===== src/rtl/zz_cpu_pkg.sv =====
`default_nettype none
// +----------------------------------------------------------------+
// | zz_cpu_pkg : shared register map and trap FSM encoding         |
// | rev 1.0                                                        |
// +----------------------------------------------------------------+
package zz_cpu_pkg;

   localparam logic [3:0] REG_R0  = 4'b0000;
   localparam logic [3:0] REG_R1  = 4'b0001;
   localparam logic [3:0] REG_R2  = 4'b0010;
   localparam logic [3:0] REG_R3  = 4'b0011;
   localparam logic [3:0] REG_R4  = 4'b0100;
   localparam logic [3:0] REG_R5  = 4'b0101;
   localparam logic [3:0] REG_R6  = 4'b0110;
   localparam logic [3:0] REG_R7  = 4'b0111;
   localparam logic [3:0] REG_SP  = 4'b1000;
   localparam logic [3:0] REG_T   = 4'b1001;
   localparam logic [3:0] REG_IH  = 4'b1010;
   localparam logic [3:0] REG_RA  = 4'b1011;
   localparam logic [3:0] REG_EPC = 4'b1100;

   localparam int STATE_W = 1;
   localparam logic [STATE_W-1:0] ST_RUN  = 1'b0;
   localparam logic [STATE_W-1:0] ST_TRAP = 1'b1;

   typedef struct packed {
      logic        valid;
      logic        regwrite;
      logic [3:0]  wrreg;
      logic [15:0] alu;
      logic [15:0] rdata;
      logic        memtoreg;
      logic        squash;
   } mem_wb_t;

endpackage
`default_nettype wire


===== src/rtl/wb_epc_ctrl.sv =====
`default_nettype none
// +----------------------------------------------------------------+
// | wb_epc_ctrl : trap/ERET sequencing, EPC capture, lost-trap flag |
// | rev 1.0                                                        |
// +----------------------------------------------------------------+
module wb_epc_ctrl
   import zz_cpu_pkg::*;
(
   input  logic        CLK,
   input  logic        RST,
   input  logic        ev_valid_i,
   input  logic        trap_i,
   input  logic        eret_i,
   input  logic [15:0] pc_i,
   output logic [15:0] epc_o,
   output logic        in_trap_o,
   output logic        trap_lost_o
);

   logic [STATE_W-1:0] state_q, state_d;
   logic [15:0]        epc_q, epc_d;
   logic               lost_q, lost_d;

   always_ff @(posedge CLK) begin
      if (RST) begin
         state_q <= ST_RUN;
         epc_q   <= 16'h0000;
         lost_q  <= 1'b0;
      end else begin
         state_q <= state_d;
         epc_q   <= epc_d;
         lost_q  <= lost_d;
      end
   end

   // Inside the handler a coincident ERET still exits; the trap is dropped.
   always_comb begin
      state_d = state_q;
      epc_d   = epc_q;
      lost_d  = lost_q;
      if (ev_valid_i) begin
         case (state_q)
            ST_RUN: begin
               if (trap_i) begin
                  epc_d   = pc_i;
                  state_d = ST_TRAP;
               end
            end
            ST_TRAP: begin
               if (eret_i) state_d = ST_RUN;
               if (trap_i) lost_d = 1'b1;
            end
            default: state_d = ST_RUN;
         endcase
      end
   end

   always_comb begin
      epc_o       = epc_q;
      in_trap_o   = (state_q == ST_TRAP);
      trap_lost_o = lost_q;
   end

endmodule
`default_nettype wire


===== src/rtl/wb_stage.sv =====
`default_nettype none
// +----------------------------------------------------------------+
// | wb_stage : MEM/WB register, write-back select, retire counter  |
// | rev 1.0                                                        |
// +----------------------------------------------------------------+
module wb_stage
   import zz_cpu_pkg::*;
#(
   parameter logic [3:0] EPC_ADDR = 4'b1100,
   parameter int         CNT_W    = 16
) (
   input  logic             CLK,
   input  logic             RST,
   input  logic             stall_i,
   input  logic             flush_i,
   input  logic             mem_valid_i,
   input  logic             mem_regwrite_i,
   input  logic [3:0]       mem_wrreg_i,
   input  logic [15:0]      mem_alu_i,
   input  logic [15:0]      mem_rdata_i,
   input  logic             mem_memtoreg_i,
   input  logic [15:0]      mem_pc_i,
   input  logic             trap_i,
   input  logic             eret_i,
   output logic             regwrite_o,
   output logic [3:0]       wrreg_o,
   output logic [15:0]      wdata_o,
   output logic [15:0]      epc_o,
   output logic             fwd_valid_o,
   output logic [3:0]       fwd_reg_o,
   output logic [15:0]      fwd_data_o,
   output logic             in_trap_o,
   output logic             trap_lost_o,
   output logic [CNT_W-1:0] retired_o
);

   mem_wb_t          pipe_q, pipe_d;
   logic [CNT_W-1:0] retired_q, retired_d;
   logic             capture;
   logic             wr_en;
   logic [15:0]      wr_data;

   assign capture = !flush_i && !stall_i;

   always_ff @(posedge CLK) begin
      if (RST) begin
         pipe_q    <= '0;
         retired_q <= '0;
      end else begin
         pipe_q    <= pipe_d;
         retired_q <= retired_d;
      end
   end

   always_comb begin
      pipe_d    = pipe_q;
      retired_d = retired_q;
      if (flush_i) begin
         pipe_d.valid = 1'b0;
      end else if (!stall_i) begin
         pipe_d.valid    = mem_valid_i;
         pipe_d.regwrite = mem_regwrite_i;
         pipe_d.wrreg    = mem_wrreg_i;
         pipe_d.alu      = mem_alu_i;
         pipe_d.rdata    = mem_rdata_i;
         pipe_d.memtoreg = mem_memtoreg_i;
         pipe_d.squash   = trap_i;
         if (mem_valid_i && !trap_i)
            retired_d = retired_q + {{(CNT_W-1){1'b0}}, 1'b1};
      end
   end

   // The EPC slot is written only through the dedicated epc_o path.
   always_comb begin
      wr_en   = pipe_q.valid && pipe_q.regwrite && !pipe_q.squash &&
                (pipe_q.wrreg != EPC_ADDR);
      wr_data = pipe_q.memtoreg ? pipe_q.rdata : pipe_q.alu;
   end

   always_comb begin
      regwrite_o  = wr_en;
      wrreg_o     = pipe_q.wrreg;
      wdata_o     = wr_data;
      fwd_valid_o = wr_en;
      fwd_reg_o   = pipe_q.wrreg;
      fwd_data_o  = wr_data;
      retired_o   = retired_q;
   end

   wb_epc_ctrl u_epc_ctrl (
      .CLK         (CLK),
      .RST         (RST),
      .ev_valid_i  (mem_valid_i && capture),
      .trap_i      (trap_i),
      .eret_i      (eret_i),
      .pc_i        (mem_pc_i),
      .epc_o       (epc_o),
      .in_trap_o   (in_trap_o),
      .trap_lost_o (trap_lost_o)
   );

endmodule
`default_nettype wire

===== config.mk =====
export PLATFORM = asap7
export DESIGN_NAME = wb_stage
export DESIGN_NICKNAME = d
export VERILOG_FILES = /design/src/rtl/zz_cpu_pkg.sv /design/src/rtl/wb_epc_ctrl.sv /design/src/rtl/wb_stage.sv
export SDC_FILE = /design/constraint.sdc
export NUM_CORES = 1
export LEC_CHECK = 0
export ABC_AREA = 1
export BUFFER_PORTS_ARGS = -buffer_cell BUFx2_ASAP7_75t_R
export CAP_MARGIN = 20
export CORE_MARGIN = 2.5
export CORE_UTILIZATION = 47
export CORNER = BC
export DETAILED_ROUTE_END_ITERATION = 6
export PLACE_DENSITY = 0.78
export SLEW_MARGIN = 10
export SYNTH_ARGS = -nofsm -noshare
export SYNTH_HDL_FRONTEND = slang
export SYNTH_HIERARCHICAL = 1
export SYNTH_MINIMUM_KEEP_SIZE = 0
export SYNTH_SLANG_ARGS = --single-unit

===== constraint.sdc =====
# times in ps, capacitances in fF
create_clock -name CLK -period 150 [get_ports CLK]
set_input_delay 22.5 -clock CLK [delete_from_list [all_inputs] [get_ports CLK]]
set_output_delay 22.5 -clock CLK [all_outputs]
set_load 2 [all_outputs]

After elaboration in Yosys (flattened, before gate mapping)
Cells that the tools add are included.

word-level totals
  flip-flop bits (word level) = 74
  bits of input ports = 61
  output and inout bits = 76
  word-level logic and storage cells = 35

cells by class
  add/sub/neg operators = 1
  equal/unequal tests = 1
  mux-type cells = 4
  bitwise logic cells = 3
  reductions and logical operators = 15

operators by type and width
  operator                                        count
  adder 16 x 1 -> 16 bit (second input constant)  1
  two-way mux 16 bit                              1
  AND reduction 3 bit                             3
  logical AND 1 bit                               6
  zero test 1 bit                                 4
  inequality test 4 bit (second input constant)   1
  inverter 1 bit                                  3
  two-way mux 1 bit                               2
  one-hot mux 1 bit (2 select lines)              1
  AND reduction 2 bit                             1
  OR reduction 2 bit                              1

Longest topological paths before layout
Gate-level depths: netlist of the first run.

  depth after elaboration = 4
  depth in mapped cells = 8
  gate-level depth less buffers = 6

By module
Netlist of the first run, hierarchy kept.

by module, submodules not included
  module       instances  cells each  area an instance (um2)  seq. area each (um2)
  wb_stage     1          344         42.603                  16.330
  wb_epc_ctrl  1          95          12.247                  5.249

Worst setup path after synthesis of the first run
Ideal clock, no wire load.

  kind = input -> register
  start = input port stall_i
  end = register u_epc_ctrl.epc_q[7], in the netlist u_epc_ctrl/epc_o[7]
  setup time = 15.3 ps
  data arrival time = 145.2 ps
  data required time = 134.7 ps
  slack = -10.6 ps
  cell stages on the path = 7
  path buffers = 1
  cell sequence = NOR2x2 NAND2x2 INVx1 NAND3x1 BUFx6f OAI21x1 NOR2x2

on the way
  word-level cells in the longest chain between the ends = 4

ends and longest elaborated chain
  element                        line               source
  start, declared                wb_stage.sv:14     input logic stall_i,
  zero test 1 bit                n/a
  logical AND 1 bit              wb_stage.sv:43     assign capture = !flush_i && !stall_i;
  logical AND 1 bit              wb_stage.sv:93     .ev_valid_i (mem_valid_i && capture),
  AND reduction 3 bit (no line)  n/a
  end signal, assigned           wb_epc_ctrl.sv:31  epc_q <= epc_d;
  end, declared                  wb_epc_ctrl.sv:21  logic [15:0] epc_q, epc_d;

No other way between the ends.
A chain may end at the register's enable or synchronous reset.

Final worst setup path of the first run
  start = register pipe_q[1] (netlist name)
  end = output port fwd_data_o[2]

on the way
  word-level cells in the longest chain between the ends = 1

ends and longest elaborated chain
  element                 line            source
  start, declared         wb_stage.sv:37  mem_wb_t pipe_q, pipe_d;
  start signal, assigned  wb_stage.sv:50  pipe_q <= pipe_d;
  two-way mux 16 bit      wb_stage.sv:77  wr_data = pipe_q.memtoreg ? pipe_q.rdata : pipe_q.alu;
  end, declared           wb_stage.sv:31  output logic [15:0] fwd_data_o,

No other way between the ends.

==> results of run 1 <==
==> worst max-delay path, delay by kind of cell (launching register included) <==
| kind | cells | cell delay, ps |
|---|---|---|
| flops | 1 | 52 |
| buf+inv | 2 | 38 |
| compound gates | 1 | 18 |
| simple gates | 1 | 9 |
==> registers in the layout, summed over array words and instances, names as in the netlist <==
| signal | cells |
|---|---|
| fwd_reg_o | 4 |
| pipe_q | 36 |
| retired_o | 16 |
| u_epc_ctrl/epc_o | 16 |
| u_epc_ctrl/in_trap_o | 1 |
| u_epc_ctrl/trap_lost_o | 1 |
==> repair_timing <==
action | 4_1_cts | 5_1_grt
setup buffers | 17 | 17
cloned | 3 | 0
endpoints found under the setup margin | 48 | 62
hold buffers | 93 | 1
pin swaps | 5 | 16
resized for setup | 50 | 31
hold endpoints to repair | 57 | 1
==> metrics by stage <==
stage / area [um2] / TNS [ps] / utilization / hold slack, ps
final: 81.4 / -1310 / 0.719 / 4.67
after global routing: 81.4 / -1586 / 0.719 / 2.27
after CTS: 78.6 / -1310 / 0.695 / 0.0620
after detailed placement: 67.1 / -121 / 0.593 / 36.1
after global placement: 67.1 / -62.1 / 0.593 / 35.7
after floorplan: 55.1 / -2.62 / - / 17.2
==> placed cells by master (no fill, tap or decap), drive strengths merged <==
cell type,synthesis,routed
AOI21,4,4
NAND2,36,36
OR4,1,1
AND4,1,1
AND3,4,4
AND2,8,8
NOR3,1,1
DFFHQN,74,74
NOR2,77,77
OA21,47,47
BUF,47,313
NAND3,11,11
AOI211,2,2
AO21,17,17
OAI21,25,25
OA211,18,18
INV,66,69
==> cells by family after synthesis <==
family | count (synthesis) | share of synthesized area
simple gates | 139 | 0.260
buf+inv | 113 | 0.126
compound gates | 113 | 0.221
flops | 74 | 0.393
==> worst max path at each step <==
stage | from | to | slack, ps
2_1_floorplan | stall_i | u_epc_ctrl/epc_o[7]$_SDFFE_PP0P_ | -2
3_3_place_gp | stall_i | u_epc_ctrl/epc_o[9]$_SDFFE_PP0P_ | -4
3_5_place_dp | stall_i | u_epc_ctrl/epc_o[11]$_SDFFE_PP0P_ | -7
4_1_cts | pipe_q[1]$_SDFFE_PP0P_ | fwd_data_o[4] | -40
5_1_grt | pipe_q[1]$_SDFFE_PP0P_ | fwd_data_o[4] | -46
6_report | pipe_q[1]$_SDFFE_PP0P_ | fwd_data_o[2] | -40
==> synthesized netlist by cell type <==
cell type,n,area [um2]
DFFHQNx1_ASAP7_75t_R,74,21.6
NOR2x1_ASAP7_75t_R,64,5.60
INVx1_ASAP7_75t_R,63,2.76
OA21x2_ASAP7_75t_R,47,4.80
BUFx2_ASAP7_75t_R,41,2.99
NAND2x1_ASAP7_75t_R,34,2.97
OAI21x1_ASAP7_75t_R,25,2.92
OA211x2_ASAP7_75t_R,18,2.10
AO21x1_ASAP7_75t_R,17,1.49
NOR2x2_ASAP7_75t_R,13,1.90
NAND3x1_ASAP7_75t_R,10,1.60
AND2x2_ASAP7_75t_R,5,0.437
AOI21x1_ASAP7_75t_R,4,0.467
BUFx6f_ASAP7_75t_R,4,0.583
AND2x4_ASAP7_75t_R,3,0.437
AND3x1_ASAP7_75t_R,3,0.262
AOI211x1_ASAP7_75t_R,2,0.350
INVx2_ASAP7_75t_R,2,0.117
NAND2x2_ASAP7_75t_R,2,0.292
AND3x2_ASAP7_75t_R,1,0.102
AND4x1_ASAP7_75t_R,1,0.102
BUFx12f_ASAP7_75t_R,1,0.262
BUFx5_ASAP7_75t_R,1,0.117
INVx3_ASAP7_75t_R,1,0.0729
NAND3x2_ASAP7_75t_R,1,0.292
NOR3x1_ASAP7_75t_R,1,0.160
OR4x1_ASAP7_75t_R,1,0.102
==> layer usage <==
metal  GRT usage  vias to the layer above  routed length, um  part of all wire
M1             -                     1884                  -                 -
M2         0.137                     2439                532              0.35
M3         0.137                      288                705              0.47
M4        0.0478                       70                193              0.13
M5        0.0257                        0                 84             0.055
M6             0                        0                  0                 0
M7             0                        -                  0                 0
==> area by class of cell <==
class                   instances  area [um2]
clock buffers                  13        2.06
flip-flops and latches         74        21.6
repair buffers                300        24.6
inverters                      66        3.18
clock inverters                 3       0.277
multi-input cells             252        27.3
well taps                      78        2.27
fillers                       521        31.8
==> where the power goes <==
part / leakage (uW) / internal [uW] / switching [uW]
Sequential: 0.0122 / 781 / 19.0
Combinational: 0.0412 / 206 / 171
Clock: 0.00204 / 380 / 289
Total: 0.0555 / 1370 / 479
==> results.md, run 1 <==
Power:
- The power per unit of standard cell area is around 23000 mW/mm2.
- The static power due to leakage is approximately 0.055 uW.
- Power comes to ~1800 uW.
- The worst vdd rail ir drop is between 0.01 and 0.015 V.

Finish:
- The number of diodes is 0.
- The count of cells in the finished layout, fillers not included, comes to about 790.
- The number of nets in the layout is about 760.
- The area growth from synthesis to layout is 48.3%.
- The proportion of layout cells with a drive suffix above 1 is 0.617.

Timing:
- The final count of pins violating max slew came to 0.
- At the pin with the least slew margin, the transition time is a little under 60 ps.
- The achievable clock frequency is around 5300 MHz.
- Setup repair after global routing could not meet its margin everywhere.
- The final clock skew is between 2 and 3 ps.
- The post-route worst setup slack is -39.8 ps.
- The final count of negative-setup-slack endpoints is 43.
- The final critical-path required period is between 150 and 200 ps.
- In the finished design, the share of the clock period the worst path needs comes to 1.27.
- The final hold violation count came to 0.
- The headroom to the max-slew limit is 0.816.

Worst setup path:
- The startpoint of the lowest-slack register-to-register path is retired_o[2]$_SDFFE_PP0P_.
- The maximum single-stage delay on the critical path is roughly 52 ps.
- The count of cells along the worst register-to-register path is 7.
- The setup path with the least slack is of type flip-flop to output pin.
- The startpoint kind of the worst setup timing path is a flip-flop.
- The critical path data arrival time is between 150 and 200 ps.
- The maximum net fanout on the critical path is 5.
- For flop-to-flop paths, the worst setup slack is -7 ps.
- The required arrival time at the worst endpoint is ~130 ps.
- The slowest stage cell on the critical path is DFFHQNx2_ASAP7_75t_R.
- Walking the worst path, the cells encountered are BUFx3, NOR2x1, AO21x1, BUFx2.
- The critical path endpoint category is an output pin.
- The critical register-to-register path endpoint is retired_o[14]$_SDFFE_PP0P_.

Placement:
- At the end of routability-driven placement, the weighted congestion stood at about 0.55.
- The placed cell count is between 600 and 700.
- Detailed placement finished with a half-perimeter wire length of roughly 1100 um.
- The pre-CTS setup slack is -7.33 ps.
- The count of buffers added on input and output ports is between 100 and 150.

Floorplanning:
- The height of the die is around 16 um.
- The number of core rows is 39.
- Measured along the x axis, the die boundary spans between 15 and 20 um.
- The starting density of the core is 0.485.
- The count of boundary I/O pins is ~140.
- The core outline area is roughly 110 um2.
- The die covers 250 um2.

Status:
- The run finished, with violations left.
- The checks that failed: negative setup slack.

Global routing:
- For this run the aggregate overflow at the end of global routing stands at 0.
- The first global-routing pass estimated between 2000 and 2500 um of wire.
- Entering global routing, the biggest net connects 38 pins.
- The number of global-route vias before repair was 4445.
- The global-route usage over all layers is 0.0708.

Drt:
- The count of nets left with antenna violations after detail routing is 0.
- The post-detailed-route wirelength per cell is between 1.5 and 2 um.
- In the routed design, unresolved DRC markers number 0.
- The overall routed net length is around 1500 um.
- The iteration-0 DRC count of the detailed router is 80.
- The number of iterations in the first detailed-routing pass is 4.
- Summing over every cut layer, the via total after detailed routing is approximately 4.7k.
- Using the TritonRoute via totals, the vias-per-cell ratio works out to just under 6.

Clock tree:
- After clock tree synthesis, the clock-pin slew on the worst setup and hold paths is just under 20 ps.
- TritonCTS created 9 clock buffers.
- The H-tree generated during clock tree synthesis spans 3 levels.
- The clock latency at the later pin of the worst-skew pair is about 48 ps.
- In this run the clock root is driven by a BUFx4_ASAP7_75t_R.
- The TritonCTS clock tree is built.
- The clock sink count is 74.
- Counting along the longest clock path gives a buffer depth of 2.

Synthesis:
- The mean instance size in the synthesized netlist is 0.125 um2.
- The flip-flop and latch count after synthesis is 74.
- The count of mapped cells out of synthesis is 439.
- The yosys synthesis warning count is 33.
- When the netlist entered floorplanning its net count stood at 500.
- The distinct cell type count of the synthesized netlist is 27.
- The mapped netlist covers approximately 55 um2.
- The register area share after synthesis is 0.393.

Hold path:
- The path category of the worst min-delay check is input port to flip-flop.
- For hold timing, the worst endpoint is pipe_q[16]$_SDFFE_PP0P_.
- The worst hold path begins at mem_rdata_i[14].
- The worst hold path was traced through 3 stages.

Flow run:
- The count of maximum capacitance violations is 0.
(Power assumes the default switching activity.)
==> inputs of run 2 (changes only) <==
--- a/config.mk
+++ b/config.mk
@@ -9,10 +9,10 @@
 export BUFFER_PORTS_ARGS = -buffer_cell BUFx2_ASAP7_75t_R
 export CAP_MARGIN = 20
 export CORE_MARGIN = 2.5
-export CORE_UTILIZATION = 47
+export CORE_UTILIZATION = 45
 export CORNER = BC
 export DETAILED_ROUTE_END_ITERATION = 6
-export PLACE_DENSITY = 0.78
+export PLACE_DENSITY = 0.75
 export SLEW_MARGIN = 10
 export SYNTH_ARGS = -nofsm -noshare
 export SYNTH_HDL_FRONTEND = slang
==> run 2 against run 1 <==
Compared with the run above: the flow still finishes with violations (negative setup slack); routed wire length fell by 3.7%; clock skew shrank 0.40 ps; global-route usage shrank 0.55 points; via count shrank 3.2%; highest routed layer unchanged; final area down 1.9%; register-to-register slack gained 2 ps; power shrank 4.8%.
==> results.md, run 2 (synthesis results as in run 1) <==
Clock tree:
- TritonCTS built the clock tree.
- The clock buffer count from CTS is 9.
- The clock edge transition at the registers on the reported setup and hold paths is 18 ps.
- In this run the deepest clock path goes through 2 buffers.
- The clock tree synthesis step divided the H-tree into 3 levels.
- The clock root buffer master is BUFx4_ASAP7_75t_R.
- The clock drives 74 sinks.
- The clock latency at the later pin of the worst-skew pair is about 47 ps.

Drt:
- In this run the remaining antenna-violating nets after routing total 0.
- After detailed routing, the average wire length per cell comes to about 1.9 um.
- For this block, the via count after detailed routing is 4530.
- The via density per instance is 5.88.
- The final routed DRC violation total is 0.
- The overall routed net length is ~1500 um.
- The iteration-0 DRC count of the detailed router is 97.
- The number of iterations in the first detailed-routing pass is 3.

Timing:
- On the final layout, the worst hold slack is approximately 1.5 ps.
- The slew of the pin with the lowest slew margin is 66.7 ps.
- The final critical-path required period is roughly 190 ps.
- Setup slack on the critical path of the routed design comes to -38.0 ps.
- For the final routed database, the setup TNS stands at -1228 ps.
- Setup repair after global routing could not meet its margin everywhere.
- The final hold violation count is 0.
- On the final layout, the worst clock skew is approximately 2.6 ps.
- The achievable clock frequency is 5320 MHz.
- The headroom to the max-slew limit is 0.792.
- The final count of negative-setup-slack endpoints is 44.
- The period utilization is 1.25.
- The final count of pins violating max slew is 0.

Hold path:
- The worst hold path begins at mem_pc_i[9].
- The worst hold path passes through 4 cells.
- The path with the worst hold slack has its endpoint at u_epc_ctrl/epc_o[9]$_SDFFE_PP0P_.
- In this run the worst hold path is classified as input port to flip-flop.

Global routing:
- For this run, the total global-route usage over all layers was measured as 0.0652.
- The number of global-route vias before repair is between 4k and 5k.
- The largest net degree at the start of global routing is 39.
- In the global route stage, M2 resource usage came out at 0.128.
- The peak-usage layer in the global routing report is M2.
- The M4 usage in global routing is 0.0387.
- The wire length of the first global-routing pass is 2220 um.
- The M3 usage is 0.121.
- The remaining global-route overflow is 0.

Worst setup path:
- In this run the critical register-to-register path is launched from retired_o[1]$_SDFFE_PP0P_.
- At the worst endpoint, the required time is between 100 and 150 ps.
- The worst setup path is launched from a flip-flop.
- Measured in cells, the most critical reg-to-reg path has a length of 7.
- The critical path data arrival time is ~170 ps.
- The maximum net fanout on the critical path is 7.
- The critical path is of the flip-flop to output pin type.
- The critical path endpoint category is an output pin.
- The critical register-to-register path endpoint is retired_o[7]$_SDFFE_PP0P_.
- In this run the register-to-register setup slack is -5 ps.

Placement:
- Timing analysis after detailed placement gives a worst setup slack of -10.6 ps.
- At the end of routability-driven placement, the weighted congestion stood at roughly 0.51.
- Buffers placed on the I/O ports in this run total between 100 and 150.
- The detailed placer's ending HPWL is about 1000 um.

Status:
- The final reports fail on negative setup slack.
- The run finished, with violations left.

Floorplanning:
- The die is between 15 and 20 um tall.
- The core outline area is 118 um2.
- Measured along the x axis, the die boundary spans 16.0 um.
- For this configuration, the core starts out at a cell density of 0.463.
- The count of boundary I/O pins is 137.
- The floorplan die area is 257 um2.
- The number of core rows is 40.

Finish:
- In the final layout, the share of cells above drive strength 1 is 0.616.
- The flip-flop count of the largest register, all copies and words added is 36.
- In the layout the commonest cells are 181 x BUFx2_ASAP7_75t_R, 87 x BUFx3_ASAP7_75t_R, 70 x DFFHQNx1_ASAP7_75t_R.
- Ranked by flip-flop count, first place goes to pipe_q.
- 0 antenna diodes ended up in the layout.
- The number of nets in the layout is 746.
- The area growth from synthesis to layout is 45.5%.
- The most common cell after layout, fill and taps aside is BUFx2_ASAP7_75t_R.

Power:
- The overall power is ~1800 uW.
- The static power due to leakage is approximately 0.054 uW.
- The worst-case IR drop observed on VDD is ~0.011 V.
- Power spread over the standard cell area amounts to roughly 22000 mW/mm2.

Flow run:
- The count of maximum capacitance violations is 0.
-- run 2: worst max-delay path: stages, from the launching register on --
cell,delay (ps)
DFFHQNx2_ASAP7_75t_R,52
BUFx6f_ASAP7_75t_R,20
NOR2x1_ASAP7_75t_R,8
AO21x1_ASAP7_75t_R,19
BUFx2_ASAP7_75t_R,17
-- run 2: through the flow --
| stage | area, um2 | util | std cells |
|---|---|---|---|
| after global routing | 79.8 | 0.674 | 770 |
| after global placement | 67.1 | 0.567 | 646 |
| after CTS | 76.7 | 0.648 | 749 |
| after floorplan | 55.1 | - | 439 |
| after detailed placement | 67.1 | 0.567 | 646 |
| final | 79.8 | 0.674 | 770 |
-- run 2: worst max-delay path by stage --
stage                           start                                to  slack, ps  cells after the start
2_1_floorplan                 stall_i  u_epc_ctrl/epc_o[7]$_SDFFE_PP0P_         -2                      8
3_3_place_gp                  stall_i        retired_o[14]$_SDFFE_PP0P_         -9                      8
3_5_place_dp                  stall_i        retired_o[14]$_SDFFE_PP0P_        -11                      8
4_1_cts        pipe_q[1]$_SDFFE_PP0P_                    fwd_data_o[13]        -39                      4
5_1_grt        pipe_q[1]$_SDFFE_PP0P_                     fwd_data_o[6]        -45                      4
6_report       pipe_q[1]$_SDFFE_PP0P_                       wdata_o[12]        -38                      4
-- run 2: timing repair --
action,CTS,global route
pin swaps,7,11
endpoints found under the setup margin,48,63
hold buffers,76,9
endpoints found under the hold margin,56,9
setup buffers,13,11
cloned,0,3
gates resized for setup,45,51
-- run 2: cell type report --
| class | count | area [um2] |
|---|---|---|
| inverters | 66 | 3.22 |
| clock buffers | 16 | 2.00 |
| well taps | 80 | 2.33 |
| repair buffers | 282 | 23.1 |
| flip-flops and latches | 74 | 21.6 |
| multi-input cells | 252 | 27.5 |
| fillers | 534 | 38.6 |
-- run 2: report_power, final --
group	total, uW	switching, uW	internal [uW]
sequential	802	19.6	782
combinational	371	168	203
clock	584	258	326
total	1760	446	1310
-- run 2: metal layers --
metal  wire [um]  part of all wire  up-vias
M1             -                 -     1849
M3           659              0.45      267
M2           522              0.36     2329
M7             0                 0        -
M4           169              0.12       85
M6             0                 0        0
M5           108             0.074        0
==> inputs of run 3 (changes only) <==
--- a/config.mk
+++ b/config.mk
@@ -12,6 +12,7 @@
 export CORE_UTILIZATION = 45
 export CORNER = BC
 export DETAILED_ROUTE_END_ITERATION = 6
+export MAX_ROUTING_LAYER = M5
 export PLACE_DENSITY = 0.75
 export SLEW_MARGIN = 10
 export SYNTH_ARGS = -nofsm -noshare
==> run 3 against run 2 <==
Compared with the run above: the flow still finishes with violations (negative setup slack); sequential power is essentially flat; clock skew grew 0.090 ps; critical path depth is the same; routed wire length shrank 2.3%; die area is the same; largest cell class unchanged; highest routed layer unchanged.
==> results.md, run 3 (synthesis results as in run 1) <==
Drt:
- Before antenna repair, the detailed router went through 4 iterations.
- The count of nets left with antenna violations after detail routing is 0.
- After detailed routing, the average wire length per cell comes to ~1.8 um.
- Dividing the detail-routed via count by the number of cells gives 5.77.
- After detailed routing, the total wire length is 1430 um.
- The first routing iteration left 64 violations.
- Detailed routing inserted a total of roughly 4.5k vias.
- The final routed DRC violation total is 0.

Finish:
- The library cells used most frequently in the layout, excluding fill and tap cells, are 199 x BUFx2_ASAP7_75t_R, 72 x DFFHQNx1_ASAP7_75t_R, 65 x BUFx3_ASAP7_75t_R.
- The final cell area excluding filler cells is 80.5 um2.
- Summing all flip-flop and latch instances after layout gives roughly 22 um2.
- The most common cell after layout, fill and taps aside is BUFx2_ASAP7_75t_R.
- The area of combinational cells with multiple inputs is roughly 27 um2.
- The number of nets in the layout is between 700 and 800.
- The number of filler cells placed in the layout is around 550.
- The flip-flop count of the largest register, all copies and words added is 36.
- In the final layout, the share of cells above drive strength 1 is 0.606.
- The area growth from synthesis to layout is 46.8%.
- After the flow finishes, the layout carries non-filler instances totaling 775.
- The repair_antennas step left the layout with diodes totalling 0.
- pipe_q holds more flip-flops than any other register.

Worst setup path:
- The critical path goes through BUFx6f, NOR2x1, AO21x1, BUFx2.
- The reg2reg setup slack is -4 ps.
- For the worst flop-to-flop path, the logic depth is 6.
- The required arrival time at the worst endpoint is approximately 130 ps.
- STA classifies the critical path endpoint as an output pin.
- Of all nets on the critical path, the largest fanout is 19.
- The worst path buffer plus inverter count is 2.
- The kind of cell with the highest combined delay on the critical path is flip-flops.
- STA classifies the critical path startpoint as a flip-flop.
- The slowest stage of the critical path is the DFFHQNx1_ASAP7_75t_R cell.
- The critical path is of the flip-flop to output pin type.
- The worst register-to-register path begins at retired_o[2]$_SDFFE_PP0P_.
- Data on the critical path arrives at its endpoint at between 150 and 200 ps.
- In this design, the stage delay of the slowest critical-path cell is roughly 45 ps.
- The critical register-to-register path endpoint is retired_o[10]$_SDFFE_PP0P_.

Power:
- The static power due to leakage is 0.0542 uW.
- The clock network fraction of design power is 0.392.
- The worst vdd rail ir drop is between 0.015 and 0.02 V.
- The internal power is 1440 uW.
- Of the total power, registers draw 0.417.
- For this design the ratio of total power to cell area is about 24000 mW/mm2.
- Of the total power, combinational logic draws 0.191.
- The net load switching power is approximately 470 uW.
- The switching portion of total power is 0.247.

Timing:
- The final critical-path required period is around 190 ps.
- The final hold violation count is 0.
- Setup repair after global routing could not meet its margin everywhere.
- Setup violations remaining at the end of the flow were counted as 41.
- The worst hold slack is around 1.8 ps.
- The post-route worst setup slack is -38.7 ps.
- The achievable clock frequency is roughly 5300 MHz.
- In the finished design, the share of the clock period the worst path needs comes to 1.26.
- The final-layout setup total negative slack is -1238 ps.
- Across the routed clock network, the largest skew measured is approximately 2.7 ps.
- The final count of pins violating max slew is 0.
- The headroom to the max-slew limit is 0.804.
- At the pin with the least slew margin, the transition time is between 60 and 70 ps.

Floorplanning:
- The chip width is between 15 and 20 um.
- The core outline area is approximately 120 um2.
- In this run the count of I/O pins placed on the die edge is 137.
- For this configuration, the core starts out at a cell density of 0.463.
- The number of core rows is 40.
- The floorplan die area is 257 um2.
- The height of the die is between 15 and 20 um.

Status:
- The flow ran to the end, but the final reports show violations.
- The checks that failed: negative setup slack.

Clock tree:
- For the worst-skew pair, the clock arrives at the later sink with an insertion delay of 48 ps.
- The deepest level of the CTS H-tree is 3.
- After clock tree synthesis, the clock-pin slew on the worst setup and hold paths is 19 ps.
- The clock tree buffer depth is 2.
- The TritonCTS clock tree is built.
- The tree built by TritonCTS fans out to 74 sinks.
- The clock buffer count from CTS is 9.
- The clock root buffer master is BUFx4_ASAP7_75t_R.

Global routing:
- The number of global-route vias before repair was 4408.
- The wire length of the first global-routing pass is 2220 um.
- Entering global routing, the biggest net connects 39 pins.
- Across every metal layer, demand over resource in global routing totals 0.0854.
- The remaining global-route overflow is 0.

Hold path:
- The worst hold path belongs to the class input port to flip-flop.
- The worst hold path was traced through 3 stages.
- The capture endpoint of the worst hold path is pipe_q[0]$_SDFFE_PP0P_.
- In this run the most critical hold path is launched from RST.

Placement:
- The detailed placer's ending HPWL is around 1100 um.
- The number of I/O port buffers is ~140.
- OpenSTA, run right after detailed placement, puts the worst setup slack at -11.3 ps.
- The placed cell count is between 600 and 700.
- The congestion estimate from routability-driven global placement came to 0.549.
- After detailed placement, the total cell area comes to roughly 67 um2.

Flow run:
- The count of maximum capacitance violations is 0.
[run 3: changes by cell type in the layout (fill, tap and decap cells not counted), moves of 3 or more]
cell and delta:
INVx1_ASAP7_75t_R +3, BUFx3_ASAP7_75t_R -22, INVx2_ASAP7_75t_R -4, BUFx2_ASAP7_75t_R +18, BUFx6f_ASAP7_75t_R +4, NOR2x2_ASAP7_75t_R -4, NOR2x1_ASAP7_75t_R +4
[run 3: layout make-up]
class                      instances  area share
inverter                          66      0.0397
sequential                        74       0.268
timing repair buffer             287       0.292
multi-input combinational        252       0.337
tap                               80      0.0290
clock buffer                      14      0.0310
clock inverter                     2     0.00235
[run 3: what timing repair did]
| action | 4_1_cts | 5_1_grt |
|---|---|---|
| setup endpoints to repair | 50 | 61 |
| hold buffers | 93 | 0 |
| setup buffers | 15 | 11 |
| resized for setup | 48 | 26 |
| pin swaps | 4 | 18 |
| hold endpoints to repair | 57 | 0 |
[run 3: stage by stage]
stage / power (uW) / util
after floorplan: 1040 / -
after global placement: 1120 / 0.567
after detailed placement: 1120 / 0.567
after CTS: 1920 / 0.665
after global routing: 1960 / 0.680
final: 1920 / 0.680
[run 3: metal layers]
layer	GRT usage	vias up	routed length [um]
M7	-	-	0
M6	-	0	0
M4	0.0384	83	165
M3	0.127	244	657
M1	-	1859	-
M2	0.129	2289	514
M5	0.0281	0	89
[run 3: how the worst max path moves through the flow]
stage / start / to / slack, ps / cells after the start
6_report: pipe_q[1]$_SDFFE_PP0P_ / fwd_data_o[3] / -39 / 4
3_3_place_gp: stall_i / retired_o[14]$_SDFFE_PP0P_ / -9 / 8
3_5_place_dp: stall_i / retired_o[14]$_SDFFE_PP0P_ / -11 / 8
5_1_grt: pipe_q[1]$_SDFFE_PP0P_ / wdata_o[13] / -45 / 4
2_1_floorplan: stall_i / u_epc_ctrl/epc_o[7]$_SDFFE_PP0P_ / -2 / 8
4_1_cts: pipe_q[1]$_SDFFE_PP0P_ / fwd_data_o[0] / -39 / 4
[run 3: power by group through the flow]
stage	registers, uW	logic [uW]	clock network (uW)
5_1_grt	800	385	777
3_3_place_gp	825	296	0
2_1_floorplan	824	211	0
6_report	799	367	752
3_5_place_dp	826	298	0
4_1_cts	799	362	758
[run 3: worst min-delay path, cell delays in order]
cell                 delay (ps)
BUFx2_ASAP7_75t_R            18
AO21x1_ASAP7_75t_R           14
AOI21x1_ASAP7_75t_R           6
